--- config.mk ---
export PLATFORM = ihp-sg13g2
export DESIGN_NAME = sw_marker_sequencer
export DESIGN_NICKNAME = d
export VERILOG_FILES = /design/src/rtl/sw_marker_sequencer.sv
export SDC_FILE = /design/constraint.sdc
export NUM_CORES = 1
export LEC_CHECK = 0
export BUFFER_PORTS_ARGS = -buffer_cell sg13g2_buf_2
export CORE_MARGIN = 18
export CORE_UTILIZATION = 57
export CTS_CLUSTER_DIAMETER = 120
export DETAILED_ROUTE_END_ITERATION = 16
export GPL_ROUTABILITY_DRIVEN = 1
export GPL_TIMING_DRIVEN = 0
export HOLD_SLACK_MARGIN = 0.1
export PLACE_DENSITY_LB_ADDON = 0.25
export SLEW_MARGIN = 20
export SYNTH_ARGS = -nofsm -noshare
export SYNTH_HDL_FRONTEND = slang
export SYNTH_SLANG_ARGS = --single-unit
export TNS_END_PERCENT = 5
--- constraint.sdc ---
create_clock -name clk18 -period 5.1 [get_ports clk18]
set_clock_uncertainty 0.2 [all_clocks]
set_input_delay 1.02 -clock clk18 [delete_from_list [all_inputs] [get_ports clk18]]
set_output_delay 1.02 -clock clk18 [all_outputs]
set_load 0.1 [all_outputs]
--- src/rtl/sw_marker_sequencer.sv ---
// sw_marker_sequencer: synchronizes the slide switches, picks the lowest
// active switch and walks a single-hot marker from that position down to
// bit 0, pulsing arrive (and counting it) each time bit 0 is reached.
module sw_marker_sequencer #(
  parameter int WIDTH       = 18,
  parameter int IDX_W       = 5,
  parameter int SYNC_STAGES = 2,
  parameter int CNT_W       = 8
) (
  input  logic             clk18,
  input  logic             rst,
  input  logic [WIDTH-1:0] sw,
  input  logic             enable,
  output logic [WIDTH-1:0] marker,
  output logic [WIDTH-1:0] sel_onehot,
  output logic [IDX_W-1:0] sel_idx,
  output logic             sel_valid,
  output logic             arrive,
  output logic             date_toggle,
  output logic [CNT_W-1:0] arrive_cnt,
  output logic             busy
);

  typedef enum logic [1:0] {
    IDLE   = 2'd0,
    SHIFT  = 2'd1,
    ARRIVE = 2'd2
  } state_t;

  localparam logic [WIDTH-1:0] MARKER_RST = {1'b1, {(WIDTH-1){1'b0}}};

  logic [SYNC_STAGES-1:0][WIDTH-1:0] sync_q, sync_d;
  logic [WIDTH-1:0]                  sw_s;

  logic [WIDTH-1:0] sel_onehot_q, sel_onehot_d;
  logic [IDX_W-1:0] sel_idx_q, sel_idx_d;
  logic             sel_valid_q, sel_valid_d;

  state_t           state_q, state_d;
  logic [WIDTH-1:0] marker_q, marker_d;
  logic             date_toggle_q, date_toggle_d;
  logic [CNT_W-1:0] arrive_cnt_q, arrive_cnt_d;

  // Synchronizer shift chain; the last stage is the clean switch image.
  always_comb begin
    sync_d    = sync_q;
    sync_d[0] = sw;
    for (int i = 1; i < SYNC_STAGES; i++) begin
      sync_d[i] = sync_q[i-1];
    end
  end

  assign sw_s = sync_q[SYNC_STAGES-1];

  // Lowest-index priority select: first set bit scanning up from bit 0 wins.
  always_comb begin
    sel_onehot_d = '0;
    sel_idx_d    = '0;
    sel_valid_d  = 1'b0;
    for (int i = 0; i < WIDTH; i++) begin
      if (sw_s[i] && !sel_valid_d) begin
        sel_valid_d     = 1'b1;
        sel_onehot_d[i] = 1'b1;
        sel_idx_d       = IDX_W'(i);
      end
    end
  end

  // Marker FSM next state: enable low freezes everything; the switch
  // selection is only consulted when (re)loading from IDLE or ARRIVE.
  always_comb begin
    state_d       = state_q;
    marker_d      = marker_q;
    date_toggle_d = date_toggle_q;
    arrive_cnt_d  = arrive_cnt_q;
    if (enable) begin
      case (state_q)
        SHIFT: begin
          marker_d = marker_q >> 1;
          state_d  = marker_q[1] ? ARRIVE : SHIFT;
        end
        IDLE, ARRIVE: begin
          if (state_q == ARRIVE) begin
            date_toggle_d = ~date_toggle_q;
            if (arrive_cnt_q != {CNT_W{1'b1}}) begin
              arrive_cnt_d = arrive_cnt_q + CNT_W'(1);
            end
          end
          if (sel_valid_q) begin
            marker_d = sel_onehot_q;
            state_d  = sel_onehot_q[0] ? ARRIVE : SHIFT;
          end else begin
            marker_d = '0;
            state_d  = IDLE;
          end
        end
        default: begin
          marker_d = '0;
          state_d  = IDLE;
        end
      endcase
    end
  end

  // State registers; the async reset restarts the walk from the top bit.
  always_ff @(posedge clk18 or posedge rst) begin
    if (rst) begin
      sync_q        <= '0;
      sel_onehot_q  <= '0;
      sel_idx_q     <= '0;
      sel_valid_q   <= 1'b0;
      state_q       <= SHIFT;
      marker_q      <= MARKER_RST;
      date_toggle_q <= 1'b0;
      arrive_cnt_q  <= '0;
    end else begin
      sync_q        <= sync_d;
      sel_onehot_q  <= sel_onehot_d;
      sel_idx_q     <= sel_idx_d;
      sel_valid_q   <= sel_valid_d;
      state_q       <= state_d;
      marker_q      <= marker_d;
      date_toggle_q <= date_toggle_d;
      arrive_cnt_q  <= arrive_cnt_d;
    end
  end

  assign marker      = marker_q;
  assign sel_onehot  = sel_onehot_q;
  assign sel_idx     = sel_idx_q;
  assign sel_valid   = sel_valid_q;
  assign arrive      = enable && (state_q == ARRIVE);
  assign date_toggle = date_toggle_q;
  assign arrive_cnt  = arrive_cnt_q;
  assign busy        = (state_q == SHIFT);

endmodule

Word level (Yosys, flattened, before mapping)
Cells that the tools add are included.

storage, ports and cells
  flip-flop bits (word level) = 89
  latch bits = 0
  memory bits (writable) = 0
  memory bits (read-only) = 0
  input bits = 21
  output and inout port bits = 53
  logic and storage cells = 111
  memories kept = 0

operators by class
  add/subtract/negate cells = 1
  multiply operators = 0
  divide/modulo/power cells = 0
  order comparisons = 0
  eq/ne operators = 3
  shift-type cells = 0
  multiplexer cells = 58
  bitwise gates (word level) = 1
  reduce and logical (&&, ||, !) cells = 39

operator list
  kind                   count
  $mux W5                16
  $mux W1                36
  $pmux W18 S2           1
  $logic_and A1 B1 Y1    18
  $mux W18               1
  $logic_not A1 Y1       17
  $add A8 B1 Y8 const B  1
  $ne A8 B8 Y1 const B   1
  $mux W2                3
  $pmux W2 S2            1
  $reduce_and A4 Y1      1
  $reduce_and A3 Y1      1
  $eq A2 B1 Y1 const B   1
  $eq A2 B2 Y1 const B   1
  $logic_not A2 Y1       1
  $reduce_or A2 Y1       1
  $not A1 Y1             1

Logic depth before layout (Yosys ltp)
  depth after elaboration = 52
  gate-level depth with buffers = 5
  mapped depth without buffers = 4

Least setup slack after synthesis
No wires, ideal clock.

  kind = input to output
  start = input port enable
  end = output port arrive
  data arrival time = 1.414 ns
  required time = 3.880 ns
  slack = 2.466 ns
  stages on the path = 1
  cell sequence = and3_1

on the way
  cells in the longest elaborated chain, start to end = 1

RTL lines
  what                 RTL line  source
  start, declared      13        input logic enable,
  $logic_and A1 B1 Y1  132       assign arrive = enable && (state_q == ARRIVE);
  end, declared        18        output logic arrive,

Every way passes these cells.

Final worst setup path
Ends and elaborated chain as after synthesis.

==> results by group <==
Logic synthesis
  – Yosys Warn Count: 1
  – Compound-Gate Fraction of Synth Area: 7.70%
  – Post-synthesis cell type count: 31
  – Ys flop type: dfrbpq_1
  – Simple-Gate Fraction of Synth Area: 15.3%
  – Area contributors post-synth: dfrbpq_1 (73%), nor2_1 (3.8%), a21oi_1 (3.4%)
  – Syn avg cell area: 23.3 sq um
  – Mapped Cells: 254
  – Post-synth top area share: 73.0%
  – #FFs+latches synth: 88
  – Xor-xnor portion of the synthesized cell area: 0.983%
  – Main combinational cell family by area after synthesis: simple AND/OR/NAND/NOR gates
  – Yosys top cell by area: dfrbpq_1
  – Sequential share of the synthesized area: 73.0%
  – Syn_nets: 275
  – Mux cell area share after synthesis: 0.307%
  – Cell area after synthesis: 5910 sq um

Layout
  – Most frequent cells in the layout: dfrbpq_1 (88), buf_2 (76), nor2_1 (31)
  – Non-filler cells, final: 395
  – Area added between synthesis and finish: 27.2%
  – Most common cell after layout, fill and taps aside: dfrbpq_1
  – Fraction of layout cells with a size suffix above 1: 26.1%
  – Final nets: 410
  – Antenna Cells: 0

Run
  – Max-capacitance violation count: 0

Timing
  – Rel. slew slack: 89.7%
  – Final setup vio count: 0
  – Fmax: 374 MHz
  – Tightest Pin Transition: 258 ps
  – Final Critical Period: 2670 ps
  – RSZ-0062 raised after global routing: false
  – Final Max Tran Viols: 0
  – Final Cycle Share: 52.4%
  – Setup TNS Final: 0 ps
  – Fin. Hold Viols: 0
  – Pins over their fanout limit: 1

Clock tree
  – Reg clk slew, reported paths: 30 ps
  – Post-CTS Setup Bufs: 0
  – Post-CTS Hold Fix Bufs: 22
  – Num CTS Buffers: 17
  – CTS tree: built
  – Max Buffers Root-to-Sink: 2
  – Clk root buf: buf_4
  – H-tree Lvls: 4
  – Clock Latency Late Sink: 330 ps
  – Clk sinks: 88
  – Number of gates resized after CTS: 0

Floorplan
  – Num rows: 26
  – Ports: 74
  – Well Taps: 0
  – Die H: 138 um
  – Die width: 138 um
  – Initial core utilization: 59.4%
  – Area of the core: 9950 sq um
  – Die area: 19,000 sq um

Detailed routing
  – Pre-antenna DRT Iters: 4
  – Initial drt markers: 134
  – ANT nets after route: 0
  – Routed WL: 10,100 um
  – Drt wl/cell: 25.6 um
  – Via count: 2,373
  – Vias per Instance: 6.01
  – DR WL Metal3: 4340 um
  – WL Metal4: 366 um
  – WL Metal2: 5410 um
  – DR DRC count: 0

GRT
  – Number of global-route vias before repair: 2,451
  – First-pass GRT wire length: 16,100 um
  – Grt ovf: 0
  – Gr usage total: 7.67%
  – Largest net degree at the start of global routing: 17
  – Antenna violations before repair: 0

Setup path
  – Crit end category: output pin
  – Worst EP arrival: 1450 ps
  – Critical Path RT: 3880 ps
  – Crit-path max FO: 3
  – Crit Path Category: in -> out
  – Crit start category: input port

Power and ir drop
  – Worst VDD drop: 1.88 mV
  – Static Leak: 210 nW
  – Power density of the placed cells: 246 nW/um^2

Worst hold path
  – HP Class: reg -> reg

Status
  – Failing checks: fanout limit
  – Status: finished, violations left

Placement
  – Post-Place Cells: 348
  – Port bufs: 73
  – Placer Congestion: 0.484
  – Dpl hpwl: 7040 um
cell families after synthesis:
family	count (synthesis)
flops	88
simple gates	92
xor+xnor	4
mux	1
buf+inv	23
compound gates	46
where the power goes:
part           switching, mW  internal, mW
clock                  0.168         0.241
combinational          0.290        0.0946
sequential            0.0428          1.01
per-stage QoR:
stage          utilization (%)  cell area, sq um  power, mW  setup WS [ps]  hold WS [ps]
3_3_place_gp              66.0              6570       1.42           1700         -16.1
2_1_floorplan                -              5910       1.35           2150         -16.4
3_5_place_dp              67.6              6720       1.43           2430         -15.8
4_1_cts                   75.5              7520       1.85           2430           102
6_report                  75.5              7520       1.85           2430           105
5_1_grt                   75.5              7520       1.91           2400           123
area by class of cell:
| class | instances | area (sq um) |
|---|---|---|
| plain buffers | 11 | 99.8 |
| clock buffers | 17 | 392 |
| clock inverters | 8 | 43.5 |
| fillers | 399 | 2430 |
| inverters | 12 | 65.3 |
| multi-input cells | 143 | 1430 |
| flip-flops and latches | 88 | 4310 |
| repair buffers | 116 | 1170 |
synthesized netlist by cell type (all sizes together), types with 5 or more instances:
library cell  number
nor3               5
a22oi             16
buf               11
dfrbpq            88
and2               8
nand2b             5
o21ai              6
nor4               7
a21oi             22
nor2              33
inv               12
nand4              5
nand3              5
sequential cells by signal, summed over array words and instances, names as in the netlist, 5 cells and up:
| name | cells |
|---|---|
| marker | 18 |
| sel_onehot | 18 |
| sw_s | 18 |
| sync_d | 18 |
| arrive_cnt | 8 |
| sel_idx | 5 |
path summary, 6_finish.rpt:
path / from / to / slack, ps / cells after the start
min reg2reg: sw_s[12]$_DFF_PP0_ / sel_onehot[12]$_DFF_PP0_ / 110 / 2
max: enable / arrive / 2430 / 3
min: sw_s[12]$_DFF_PP0_ / sel_onehot[12]$_DFF_PP0_ / 110 / 2
min in group asynchronous: rst / marker[17]$_DFFE_PP1P_ / 950 / 3
max reg2reg: state_q[0]$_DFFE_PP1P_ / marker[1]$_DFFE_PP0P_ / 3790 / 6
max in group asynchronous: rst / sync_d[30]$_DFF_PP0_ / 3250 / 5
critical path, cell delays in order:
cell and delay [ps]:
buf_2 60, and3_1 140, buf_2 230
routing by layer:
layer / part of all wire [%] / up-vias / GRT usage (%)
Metal1: - / 1227 / -
Metal2: 53 / 1074 / 19.8
Metal3: 43 / 72 / 11.7
Metal4: 3.6 / 0 / 0.269
Metal5: 0 / - / 0
(Power assumes the default switching activity.)
